==> config.mk <==
export PLATFORM = asap7
export DESIGN_NAME = rr_arb_mux_flat
export DESIGN_NICKNAME = d
export VERILOG_FILES = /design/src/rtl/rr_arb_mux_pkg.sv /design/src/rtl/rr_arb_mux_if.sv /design/src/rtl/rr_arb_pick.sv /design/src/rtl/rr_arb_mux.sv /design/src/flat_wrapper.sv
export SDC_FILE = /design/constraint.sdc
export NUM_CORES = 1
export LEC_CHECK = 0
export ABC_AREA = 1
export BUFFER_PORTS_ARGS = -buffer_cell BUFx4_ASAP7_75t_R
export CAP_MARGIN = 20
export CORE_MARGIN = 0.75
export CORE_UTILIZATION = 30
export CORNER = WC
export DETAILED_ROUTE_END_ITERATION = 10
export PLACE_DENSITY = 0.5
export SYNTH_ARGS = -nofsm -noshare
export SYNTH_HDL_FRONTEND = slang
export SYNTH_SLANG_ARGS = --single-unit
==> constraint.sdc <==
# times in ps, capacitances in fF
create_clock -name clk -period 390 [get_ports clk]
set_input_delay 78 -clock clk [delete_from_list [all_inputs] [get_ports clk]]
set_output_delay 78 -clock clk [all_outputs]
set_load 2 [all_outputs]
==> src/rtl/rr_arb_mux_pkg.sv <==
// rr_arb_mux_pkg: shared index-width derivation and reset constants for the round-robin mux
package rr_arb_mux_pkg;
  function automatic int sel_w(input int n);
    return n > 1 ? $clog2(n) : 1;
  endfunction
  localparam int PTR_RST = 0;
  localparam logic DATA_RST = 1'b0;
endpackage

==> src/rtl/rr_arb_mux_if.sv <==
// rr_arb_mux_if: per-channel request bundle plus registered output handshake
interface rr_arb_mux_if import rr_arb_mux_pkg::*; #(
  parameter int N = 2,
  parameter int WIDTH = 32
) ();
  localparam int SELW = sel_w(N);
  logic [N-1:0] in_valid;
  logic [N-1:0] in_lock;
  logic [N-1:0] in_ready;
  logic [N*WIDTH-1:0] in_data;
  logic out_valid;
  logic out_ready;
  logic [WIDTH-1:0] out_data;
  logic [SELW-1:0] out_sel;
  modport master (
    output in_valid, in_data, in_lock, out_ready,
    input in_ready, out_valid, out_data, out_sel
  );
  modport slave (
    input in_valid, in_data, in_lock, out_ready,
    output in_ready, out_valid, out_data, out_sel
  );
endinterface

==> src/rtl/rr_arb_pick.sv <==
// rr_arb_pick: combinational round-robin pick of the first requester at or after ptr
module rr_arb_pick import rr_arb_mux_pkg::*; #(
  parameter int N = 2,
  localparam int SELW = sel_w(N)
) (
  input  logic [N-1:0]    valid,
  input  logic [SELW-1:0] ptr,
  output logic [N-1:0]    grant,
  output logic [SELW-1:0] idx,
  output logic            any_req
);
  logic [N-1:0] upper, req;
  // Requests at or above ptr win; otherwise wrap around to the lowest requester.
  assign upper = valid & ~((N'(1) << ptr) - N'(1));
  assign req = |upper ? upper : valid;
  assign grant = req & (~req + N'(1));
  assign any_req = |valid;
  always_comb begin
    idx = '0;
    for (int i = 0; i < N; i++) idx = grant[i] ? SELW'(i) : idx;
  end
endmodule

==> src/rtl/rr_arb_mux.sv <==
// rr_arb_mux: N-way round-robin arbitrated mux with one registered output stage
module rr_arb_mux import rr_arb_mux_pkg::*; #(
  parameter int N = 2,
  parameter int WIDTH = 32,
  localparam int SELW = sel_w(N)
) (
  input logic clk,
  input logic rst,
  rr_arb_mux_if.slave bus
);
  logic [SELW-1:0] ptr, g, ptr_next;
  logic [N-1:0] gnt;
  logic any_req, xfer;
  logic [WIDTH-1:0] win;
  rr_arb_pick #(.N(N)) u_pick (
    .valid(bus.in_valid),
    .ptr(ptr),
    .grant(gnt),
    .idx(g),
    .any_req(any_req)
  );
  assign xfer = !rst && (!bus.out_valid || bus.out_ready) && any_req;
  assign bus.in_ready = xfer ? gnt : '0;
  assign ptr_next = |(bus.in_lock & gnt) ? g : (g == SELW'(N - 1)) ? SELW'(PTR_RST) : g + SELW'(1);
  always_comb begin
    win = '0;
    for (int i = 0; i < N; i++) win = gnt[i] ? bus.in_data[i*WIDTH +: WIDTH] : win;
  end
  always_ff @(posedge clk) begin
    if (rst) begin
      bus.out_valid <= 1'b0;
      bus.out_data <= {WIDTH{DATA_RST}};
      bus.out_sel <= SELW'(PTR_RST);
      ptr <= SELW'(PTR_RST);
    end else if (xfer) begin
      bus.out_valid <= 1'b1;
      bus.out_data <= win;
      bus.out_sel <= g;
      ptr <= ptr_next;
    end else if (bus.out_ready) begin
      bus.out_valid <= 1'b0;
    end
  end
endmodule
==> src/flat_wrapper.sv <==
// flat-port wrapper written by rule: the top's interface ports become plain ports
module rr_arb_mux_flat import rr_arb_mux_pkg::*;
#(
  parameter int N = 2,
  parameter int WIDTH = 32,
  localparam int SELW = sel_w(N)
)
  (clk, rst, bus_in_valid, bus_in_data, bus_in_lock, bus_out_ready, bus_in_ready, bus_out_valid, bus_out_data, bus_out_sel);
  rr_arb_mux_if #(.N(N), .WIDTH(WIDTH)) bus_i ();
  input logic clk;
  input logic rst;
  input wire logic [$bits(bus_i.in_valid)-1:0] bus_in_valid;
  input wire logic [$bits(bus_i.in_data)-1:0] bus_in_data;
  input wire logic [$bits(bus_i.in_lock)-1:0] bus_in_lock;
  input wire logic [$bits(bus_i.out_ready)-1:0] bus_out_ready;
  output wire logic [$bits(bus_i.in_ready)-1:0] bus_in_ready;
  output wire logic [$bits(bus_i.out_valid)-1:0] bus_out_valid;
  output wire logic [$bits(bus_i.out_data)-1:0] bus_out_data;
  output wire logic [$bits(bus_i.out_sel)-1:0] bus_out_sel;
  assign bus_i.in_valid = bus_in_valid;
  assign bus_i.in_data = bus_in_data;
  assign bus_i.in_lock = bus_in_lock;
  assign bus_i.out_ready = bus_out_ready;
  assign bus_in_ready = bus_i.in_ready;
  assign bus_out_valid = bus_i.out_valid;
  assign bus_out_data = bus_i.out_data;
  assign bus_out_sel = bus_i.out_sel;
  rr_arb_mux #(.N(N), .WIDTH(WIDTH)) u_core (.clk(clk), .rst(rst), .bus(bus_i));
endmodule
==> impl_metrics.py, run 1 <==
metrics = {
    "final_layout": {
        "layout_common_cells": "109 x BUFx4, 103 x INVx1, 80 x AOI21x1, 57 x NOR2x1, 34 x DFFHQNx1",
        "final_common_cell": "BUFx4",
        "diodes": 0,
        "syn_to_final_growth_pct": 33.2,
        "fin_nets": 554,
        "final_core_util": 0.404,
        "post_route_cells_drive_above_1_share": 0.310,
        "finalInstanceArea_um2": 55.0,
        "nFillCells": 730,
    },
    "critical_path": {
        "reg2reg_to": "u_core.bus.out_data[7]",
        "worst_setup_path_end_kind": "output pin",
        "cp-endpoint": "bus_in_ready[1]",
        "reg2reg_slack_ps": 24,
        "reg2reg_depth": 7,
        "cp_max_fo": 3,
        "critPathLaunch": "u_core.ptr",
        "rr_startpoint": "u_core.ptr",
        "path_class": "flip-flop to output pin",
        "arrival_ps": 304,
        "crit_required_ps": 312,
        "worstSetupStartpointType": "flip-flop",
    },
    "cts": {
        "cts_root_buffer": "BUFx4",
        "cts_tree": "done",
        "cts_buffers": 5,
        "clock_latency_ps": 81,
        "path_clk_slew_ps": 36,
        "clock-sinks": 35,
        "cts_max_level": 2,
        "hold_buffers": 0,
        "cts_buffer_depth": 2,
    },
    "sta": {
        "hold_viol_final": 0,
        "setup_viol": 0,
        "fin_worst_skew_ps": 4.34,
        "finalWorstPathRequiredPeriod_ps": 382,
        "fmax_ghz": 2.62,
        "finalSetupTns_ps": 0,
        "slew_violations": 0,
        "min_period_over_period": 0.979,
        "tightest_slew_ps": 179,
        "slew-limit-headroom": 0.441,
        "rsz0062_at_grt": "yes",
        "hold_ws_ps": 23.6,
    },
    "logic_synthesis": {
        "ys_warn_count": 1,
        "yosysSeqAreaShare": 0.247,
        "syn_nets": 444,
        "syn_inst": 373,
        "synthesis.area_um2": 41.3,
        "syn_area_per_cell_um2": 0.111,
        "synth.distinct_cells": 20,
        "synth_seq_cells": 35,
    },
    "drt": {
        "ant_nets": 0,
        "drc": 0,
        "drt-initial-drc-count": 29,
        "wl_per_cell_um": 1.65,
        "firstDrtPassIters": 2,
        "vias_per_cell": 5.59,
        "via_count": 3184,
        "wl_um": 943,
    },
    "global_routing": {
        "use_m2": 0.152,
        "m4_usage": 0.0280,
        "grt_busiest_layer": "M2",
        "grt_max_degree": 34,
        "grt_pass1_wl_um": 1560,
        "grt_pass1_vias": 3297,
        "overflow": 0,
        "grt_util_m3": 0.134,
        "grt_usage": 0.0683,
    },
    "pwr": {
        "p_per_area_nw_per_um2": 4920,
        "power_switching_uw": 94.6,
        "power_uw": 270,
        "p_sw_frac": 0.350,
        "p_leak_uw": 0.620,
        "ir_drop_mv": 1.31,
        "p_int_uw": 175,
        "power_frac_seq": 0.379,
        "comb_power_share": 0.399,
        "p_clk_frac": 0.223,
    },
    "placed_design": {
        "io_buffers": 106,
        "hpwlAfterDp_um": 728,
        "globalplace.congestion": 0.518,
        "placed_cell_area_um2": 53.4,
    },
    "run_status": {
        "status": "finished clean",
    },
    "floorplan": {
        "ios": 107,
        "die_h_um": 13.2,
        "die_w_um": 13.2,
        "initial_utilization": 0.304,
        "core_area_um2": 136,
        "die_area_um2": 175,
        "fp-row-count": 43,
    },
    "flow_run": {
        "max_cap_viol_count": 0,
    },
    "hold_path": {
        "hold_path.class": "primary input to flip-flop",
    },
}
-- cells in the mapped netlist --
cell type    n  share of area
INVx1      105           0.11
AOI21x1     80           0.23
NOR2x1      57           0.12
DFFHQNx1    35           0.25
AOI211x1    32           0.14
NAND2x1     16          0.034
BUFx2       12          0.021
OAI21x1     11          0.031
BUFx3        7          0.015
BUFx6f       4          0.014
BUFx12f      2          0.013
BUFx5        2         0.0056
INVx2        2         0.0028
NOR2x2       2         0.0071
AND2x2       1         0.0021
AO21x1       1         0.0021
INVx3        1         0.0018
INVx5        1         0.0025
NAND2x2      1         0.0035
NAND3x1      1         0.0039
-- metrics by stage --
step | setup WS (ps) | instances
2_1_floorplan | 70.4 | 373
3_3_place_gp | 32.4 | 555
3_5_place_dp | 29.5 | 555
4_1_cts | -1.38 | 566
5_1_grt | -3.41 | 570
6_report | 8.12 | 570
-- worst max-delay path, cell delays in order, from the launching register on --
cell and delay, ps:
DFFHQNx2 111, NAND2x2 30, AND2x4 32, NAND2x2 14
INVx2 13, BUFx6f 23
-- flip-flops by register name, summed over array words and instances, names as in the netlist --
name                  cells
u_core.bus.out_valid      1
u_core.bus.out_sel        1
u_core.ptr                1
u_core.bus.out_data      32
-- kinds of logic after synthesis --
group | synth area share
buf+inv | 0.187
compound gates | 0.395
simple gates | 0.171
flops | 0.247
-- per-layer routing --
layer  wire length (um)  share of wire  up-vias
M6                    0              0        0
M2                  391           0.41     1604
M3                  440           0.47      164
M1                    -              -     1359
M4                   76          0.081       57
M5                   35          0.037        0
M7                    0              0        -
-- power by group through the flow --
stage | clock (uW) | sequential [uW] | combinational [uW]
5_1_grt | 64.3 | 103 | 115
2_1_floorplan | 0 | 104 | 71.5
3_5_place_dp | 0 | 106 | 107
4_1_cts | 61.6 | 102 | 109
6_report | 60.2 | 102 | 108
3_3_place_gp | 0 | 106 | 107
-- repair_timing --
| action | 4_1_cts | 5_1_grt |
|---|---|---|
| setup endpoints to repair | 2 | 2 |
| pin swaps | 1 | 4 |
| gates resized for setup | 5 | 3 |
| setup buffers | 3 | 4 |
-- how the worst min path moves through the flow --
stage | slack [ps] | cells past startpoint | end | start
2_1_floorplan | 99 | 3 | u_core.ptr | bus_in_lock[0]
6_report | 24 | 2 | u_core.bus.out_valid | rst
4_1_cts | 23 | 2 | u_core.bus.out_valid | rst
3_5_place_dp | 99 | 3 | u_core.bus.out_sel | u_core.bus.out_sel
3_3_place_gp | 99 | 3 | u_core.bus.out_sel | u_core.bus.out_sel
5_1_grt | 21 | 2 | u_core.bus.out_valid | rst
-- layout make-up --
type	instances	area (um^2)	area share
Multi-Input combinational cell	202	23.5	0.427
Clock buffer	6	0.714	0.0130
Sequential cell	35	10.2	0.186
Tap cell	86	2.51	0.0456
Clock inverter	2	0.175	0.00318
Inverter	109	4.91	0.0894
Timing Repair Buffer	130	13.0	0.236
No activity file was read; power rests on OpenSTA's default activity.
==> run 2: changes to the inputs <==
CORE_MARGIN = default   (was 0.75)
PLACE_DENSITY = 0.52   (was 0.5)
SLEW_MARGIN = 20   (was default)
clock period = 330 ps   (was 390 ps; I/O delays follow)
==> run 2 against run 1 <==
Effect of this change: the run now ends with setup timing unresolved; sequential power rose by 19%; flip-flop and latch count did not move; clock skew fell by 0.41 ps; hold slack improved by 12 ps; cell count did not move; die area rose by 7.7%; largest cell class unchanged; largest power group unchanged.
==> impl_metrics.py, run 2 (same netlist as run 1, synthesis figures left out) <==
metrics = {
    "run_status": {
        "status": "complete, but fails checks",
        "violations": "setup timing",
    },
    "sta": {
        "slew-limit-headroom": 0.564,
        "finalWorstPathRequiredPeriod_ps": 371,
        "slew_violations": 0,
        "setup_viol": 2,
        "setup_ws_ps": -41.4,
        "finalSetupTns_ps": -76.4,
        "rsz0062_at_grt": "yes",
        "fin_worst_skew_ps": 3.93,
        "tightest_slew_ps": 140,
        "fmax_ghz": 2.69,
        "min_period_over_period": 1.13,
        "hold_viol_final": 0,
    },
    "floorplan": {
        "die_h_um": 13.7,
        "die_w_um": 13.7,
        "ios": 107,
        "core_area_um2": 135,
        "die_area_um2": 189,
        "fp-row-count": 43,
        "initial_utilization": 0.305,
    },
    "critical_path": {
        "cp_max_fo": 3,
        "slowest_delay_ps": 111,
        "reg2reg_slack_ps": 15,
        "worstPathCellList": "NAND2x2, AND2x4, NAND2x2, INVx2, BUFx6f",
        "slowest_stage": "DFFHQNx2",
        "critPathTopFamily": "flip-flops",
        "path_buf_inv": 2,
        "worstSetupStartpointType": "flip-flop",
        "path_class": "flip-flop to output pin",
        "worst_setup_path_end_kind": "output pin",
        "crit_required_ps": 264,
        "rr_startpoint": "u_core.ptr",
        "arrival_ps": 305,
        "reg2reg_to": "u_core.bus.out_data[29]",
        "reg2reg_depth": 5,
        "crit_top_cell": "NAND2x2",
    },
    "drt": {
        "wl_um": 961,
        "firstDrtPassIters": 2,
        "drc": 0,
        "vias_per_cell": 5.58,
        "ant_nets": 0,
        "via_count": 3178,
        "drt-initial-drc-count": 24,
        "wl_per_cell_um": 1.69,
    },
    "final_layout": {
        "regMostFlops": "u_core.bus.out_data",
        "final_core_util": 0.408,
        "fin_nets": 554,
        "diodes": 0,
        "largest_register_ffs": 32,
        "nFillCells": 747,
        "final_common_cell": "BUFx4",
        "syn_to_final_growth_pct": 33.6,
        "layout_common_cells": "109 x BUFx4, 103 x INVx1, 80 x AOI21x1, 57 x NOR2x1, 34 x DFFHQNx1",
        "post_route_cells_drive_above_1_share": 0.310,
    },
    "placed_design": {
        "place_ws_ps": 15.9,
        "hpwlAfterDp_um": 739,
        "globalplace.congestion": 0.538,
        "io_buffers": 106,
    },
    "global_routing": {
        "overflow": 0,
        "grt_max_degree": 34,
        "grt_pass1_vias": 3333,
        "grt_pass1_wl_um": 1580,
        "grt_usage": 0.0642,
    },
    "pwr": {
        "p_int_uw": 203,
        "p_sw_frac": 0.346,
        "power_frac_seq": 0.389,
        "p_clk_frac": 0.195,
        "power_uw": 311,
        "p_per_area_nw_per_um2": 5630,
        "ir_drop_mv": 1.50,
        "comb_power_share": 0.415,
        "power_switching_uw": 107,
        "p_leak_uw": 0.627,
    },
    "cts": {
        "cts_buffer_depth": 2,
        "clock-sinks": 35,
        "cts_max_level": 2,
        "path_clk_slew_ps": 31,
        "cts_tree": "done",
        "cts_root_buffer": "BUFx4",
        "cts_buffers": 5,
        "clock_latency_ps": 79,
    },
    "hold_path": {
        "hold_end": "u_core.ptr",
        "hp-start": "bus_in_lock[0]",
        "hold_path.class": "primary input to flip-flop",
        "holdPathStages": 4,
    },
    "flow_run": {
        "max_cap_viol_count": 0,
    },
}
==> run 2: cell types whose count changed in the layout (fill, tap and decap cells not counted), sizes merged <==
cell  previous run  this run
BUF            136       138
INV            111       109
==> run 2: power by group through the flow <==
| stage | Clock, uW | Combinational, uW | Sequential [uW] |
|---|---|---|---|
| floorplan | 0 | 84.5 | 123 |
| global placement | 0 | 128 | 125 |
| detailed placement | 0 | 128 | 125 |
| CTS | 61.6 | 130 | 121 |
| global route | 64.7 | 137 | 122 |
| finish | 60.6 | 129 | 121 |
==> run 2: how the worst max path moves through the flow <==
stage	start	to	slack, ps	cells after the start
after floorplan	u_core.ptr	bus_in_ready[1]	33	5
after global placement	bus_in_valid[0]	u_core.bus.out_data[25]	18	5
after detailed placement	bus_in_valid[0]	u_core.bus.out_data[25]	16	5
after CTS	u_core.ptr	bus_in_ready[1]	-43	5
after global routing	u_core.ptr	bus_in_ready[1]	-51	5
final	u_core.ptr	bus_in_ready[1]	-41	5
==> run 2: area by class of cell <==
cell class | count | area [um^2] | area share
clock buffer | 8 | 0.729 | 0.0132
inverter | 109 | 4.91 | 0.0890
multi-input combinational | 202 | 23.5 | 0.426
sequential | 35 | 10.2 | 0.185
tap | 86 | 2.51 | 0.0454
timing repair buffer | 130 | 13.3 | 0.241
==> run 2: metal layers <==
layer,track usage,wire length (um)
M5,0.0209,43
M6,0,0
M4,0.0300,81
M3,0.123,434
M2,0.141,401
M7,0,0
==> run 2: what timing repair did <==
action	CTS	global route
gates resized for setup	8	4
gates cloned	0	0
setup buffers	3	2
pin swaps	3	2
hold buffers	0	0
setup endpoints to repair	2	18
==> run 2: worst register-to-register path, stage by stage (launching register included) <==
cell and delay, ps:
DFFHQNx2 111, BUFx2 46, BUFx3 49, AOI211x1 38, NOR2x1 31, AOI21x1 20
==> run 2: per-stage QoR <==
step                      area [um^2]  instances  hold WS [ps]
after floorplan                  41.3        373          86.6
after global placement           53.8        557          98.7
after detailed placement         53.8        557          99.5
after CTS                        55.0        568          35.2
after global routing             55.2        570          34.2
final                            55.2        570          35.9
==> run 3: changes to the inputs <==
ABC_AREA = default   (was 1)
==> run 3 against run 2 <==
Effect of this change: clock power rose by 15%; first-iteration DRC count rose by 92%; global-route usage up 0.45 points; flip-flop and latch count is the same; combinational power grew 8%; the flow still finishes with violations (setup timing); highest routed layer unchanged; sequential power is essentially flat; routed wire length up 10%; synthesized cell count down 23%; area after synthesis grew 0.32%.
==> impl_metrics.py, run 3 <==
metrics = {
    "run_status": {
        "status": "complete, but fails checks",
        "violations": "setup timing",
    },
    "critical_path": {
        "reg2reg_depth": 7,
        "critPathLaunch": "u_core.bus.out_valid",
        "reg2reg_slack_ps": -17,
        "slowest_stage": "DFFHQNx1",
        "cp.depth": 4,
        "rr_startpoint": "u_core.bus.out_valid",
        "crit_required_ps": 264,
        "critPathTopFamily": "flip-flops",
        "cp_max_fo": 2,
        "arrival_ps": 317,
        "cp-endpoint": "bus_in_ready[0]",
        "reg2reg_to": "u_core.bus.out_data[9]",
        "path_class": "flip-flop to output pin",
        "worst_setup_path_end_kind": "output pin",
        "slowest_delay_ps": 83,
        "worstSetupStartpointType": "flip-flop",
        "path_buf_inv": 1,
        "worstPathCellList": "OR2x2, AND2x4, OA211x2, BUFx6f",
    },
    "global_routing": {
        "grt_pass1_vias": 3258,
        "grt_pass1_wl_um": 1640,
        "overflow": 0,
        "grt_max_degree": 37,
        "grt_usage": 0.0687,
    },
    "sta": {
        "fmax_ghz": 2.61,
        "finalWorstPathRequiredPeriod_ps": 383,
        "finalSetupTns_ps": -371,
        "setup_ws_ps": -52.9,
        "tightest_slew_ps": 125,
        "rsz0062_at_grt": "yes",
        "setup_viol": 20,
        "hold_viol_final": 0,
        "hold_ws_ps": 42.9,
        "min_period_over_period": 1.16,
        "slew_violations": 0,
        "slew-limit-headroom": 0.609,
        "fin_worst_skew_ps": 2.36,
    },
    "final_layout": {
        "largest_register_ffs": 32,
        "nFillCells": 680,
        "final_core_util": 0.410,
        "regMostFlops": "u_core.bus.out_data",
        "post_route_cells_drive_above_1_share": 0.652,
        "syn_to_final_growth_pct": 34.7,
        "diodes": 0,
        "final_common_cell": "BUFx4",
        "fin_nets": 466,
        "layout_common_cells": "109 x BUFx4, 35 x INVx1, 34 x OA211x2, 34 x AND3x1, 34 x DFFHQNx1",
        "fin_cells": 482,
    },
    "logic_synthesis": {
        "ys_top_cells_by_area": "DFFHQNx1 25%, AO31x2 19%, OA31x2 17%",
        "synthesis.area_um2": 41.4,
        "syn_nets": 359,
        "yosysSeqAreaShare": 0.246,
        "yosysMostFrequentCell": "INVx1",
        "synth_common_cells": "36 x INVx1, 35 x DFFHQNx1, 34 x AND3x1, 34 x OA211x2",
        "synthArstFlopShare": 0,
        "netlist.area_leader.share": 0.246,
        "synth_flop_cell": "DFFHQNx1",
        "syn_area_per_cell_um2": 0.144,
        "synth_seq_cells": 35,
        "syn_inst": 288,
        "synth.distinct_cells": 21,
        "synth_top_area_cell": "DFFHQNx1",
        "ys_warn_count": 1,
    },
    "floorplan": {
        "ios": 107,
        "initial_utilization": 0.304,
        "die_h_um": 13.8,
        "fp-row-count": 43,
        "die_w_um": 13.8,
        "core_area_um2": 136,
        "die_area_um2": 189,
    },
    "placed_design": {
        "globalplace.congestion": 0.521,
        "hpwlAfterDp_um": 740,
        "place_ws_ps": -1.80,
        "place_inst": 463,
        "io_buffers": 106,
    },
    "cts": {
        "cts_tree": "done",
        "cts_max_level": 2,
        "cts_root_buffer": "BUFx4",
        "cts_buffer_depth": 2,
        "clock-sinks": 35,
        "cts_buffers": 5,
        "clock_latency_ps": 78,
        "path_clk_slew_ps": 31,
    },
    "drt": {
        "wl_um": 1060,
        "vias_per_cell": 6.48,
        "firstDrtPassIters": 4,
        "wl_per_cell_um": 2.20,
        "ant_nets": 0,
        "via_count": 3123,
        "drc": 0,
        "drt-initial-drc-count": 46,
    },
    "flow_run": {
        "max_cap_viol_count": 0,
    },
    "pwr": {
        "ir_drop_mv": 2.01,
        "p_leak_uw": 0.644,
        "p_per_area_nw_per_um2": 5970,
    },
    "hold_path": {
        "hold_path.class": "primary input to flip-flop",
    },
}
-- run 3: cell count changes in the layout (fill, tap and decap cells not counted), sizes merged, moves of 8 or more --
cell and delta:
BUF +8, AO31 +33, OA211 +34, AOI211 -32
NOR2 -25, INV -72, NAND2 -15, OAI21 -11
AND3 +34, AOI21 -80, OA31 +32
-- run 3: what timing repair did --
item / CTS / global route
pin swaps: 1 / 2
resized for setup: 4 / 9
setup endpoints to repair: 2 / 35
cloned: 1 / 2
setup buffers: 4 / 4
hold buffers: 0 / 0
-- run 3: worst min-delay path by stage --
stage / from / end / slack [ps] / cells after the start
after global routing: bus_out_ready / u_core.bus.out_valid / 41 / 3
final: bus_out_ready / u_core.bus.out_valid / 43 / 3
after floorplan: bus_out_ready / u_core.bus.out_valid / 97 / 2
after detailed placement: u_core.bus.out_sel / u_core.bus.out_sel / 106 / 2
after CTS: bus_out_ready / u_core.bus.out_valid / 46 / 3
after global placement: u_core.bus.out_sel / u_core.bus.out_sel / 107 / 2
-- run 3: layout make-up --
| class | count | area [um^2] | area share |
|---|---|---|---|
| clock buffers | 8 | 0.860 | 0.0154 |
| well taps | 86 | 2.51 | 0.0450 |
| inverters | 37 | 1.66 | 0.0298 |
| repair buffers | 138 | 14.6 | 0.262 |
| multi-input cells | 178 | 25.9 | 0.464 |
| flip-flops and latches | 35 | 10.2 | 0.183 |
-- run 3: layer usage --
metal,wire length [um],track usage,share of wire
M7,0,0,0
M6,0,0,0
M5,70,0.0330,0.066
M4,86,0.0262,0.081
M3,484,0.132,0.46
M2,416,0.146,0.39
-- run 3: worst min-delay path, cell delays in order --
cell and delay, ps:
BUFx4 29, NOR2x2 14, OA21x2 35
-- run 3: logic make-up (layout without fill, tap and decap cells) --
logic type / count (synthesis) / count (layout) / share of synthesized area
flip-flops: 35 / 35 / 0.246
AO/OA/AOI/OAI: 102 / 102 / 0.459
buffers and inverters: 75 / 183 / 0.132
AND/OR/NAND/NOR: 76 / 76 / 0.163
-- run 3: where the power goes --
| part | switching (uW) | leakage [uW] | internal (uW) |
|---|---|---|---|
| logic | 55.9 | 0.524 | 82.9 |
| clock network | 33.9 | 0.0144 | 35.9 |
| registers | 8.68 | 0.105 | 115 |
-- run 3: through the flow --
stage | instance area, um^2 | power (uW)
5_1_grt | 55.8 | 345
3_3_place_gp | 53.4 | 262
3_5_place_dp | 53.4 | 262
4_1_cts | 54.7 | 332
6_report | 55.8 | 333
2_1_floorplan | 41.6 | 217
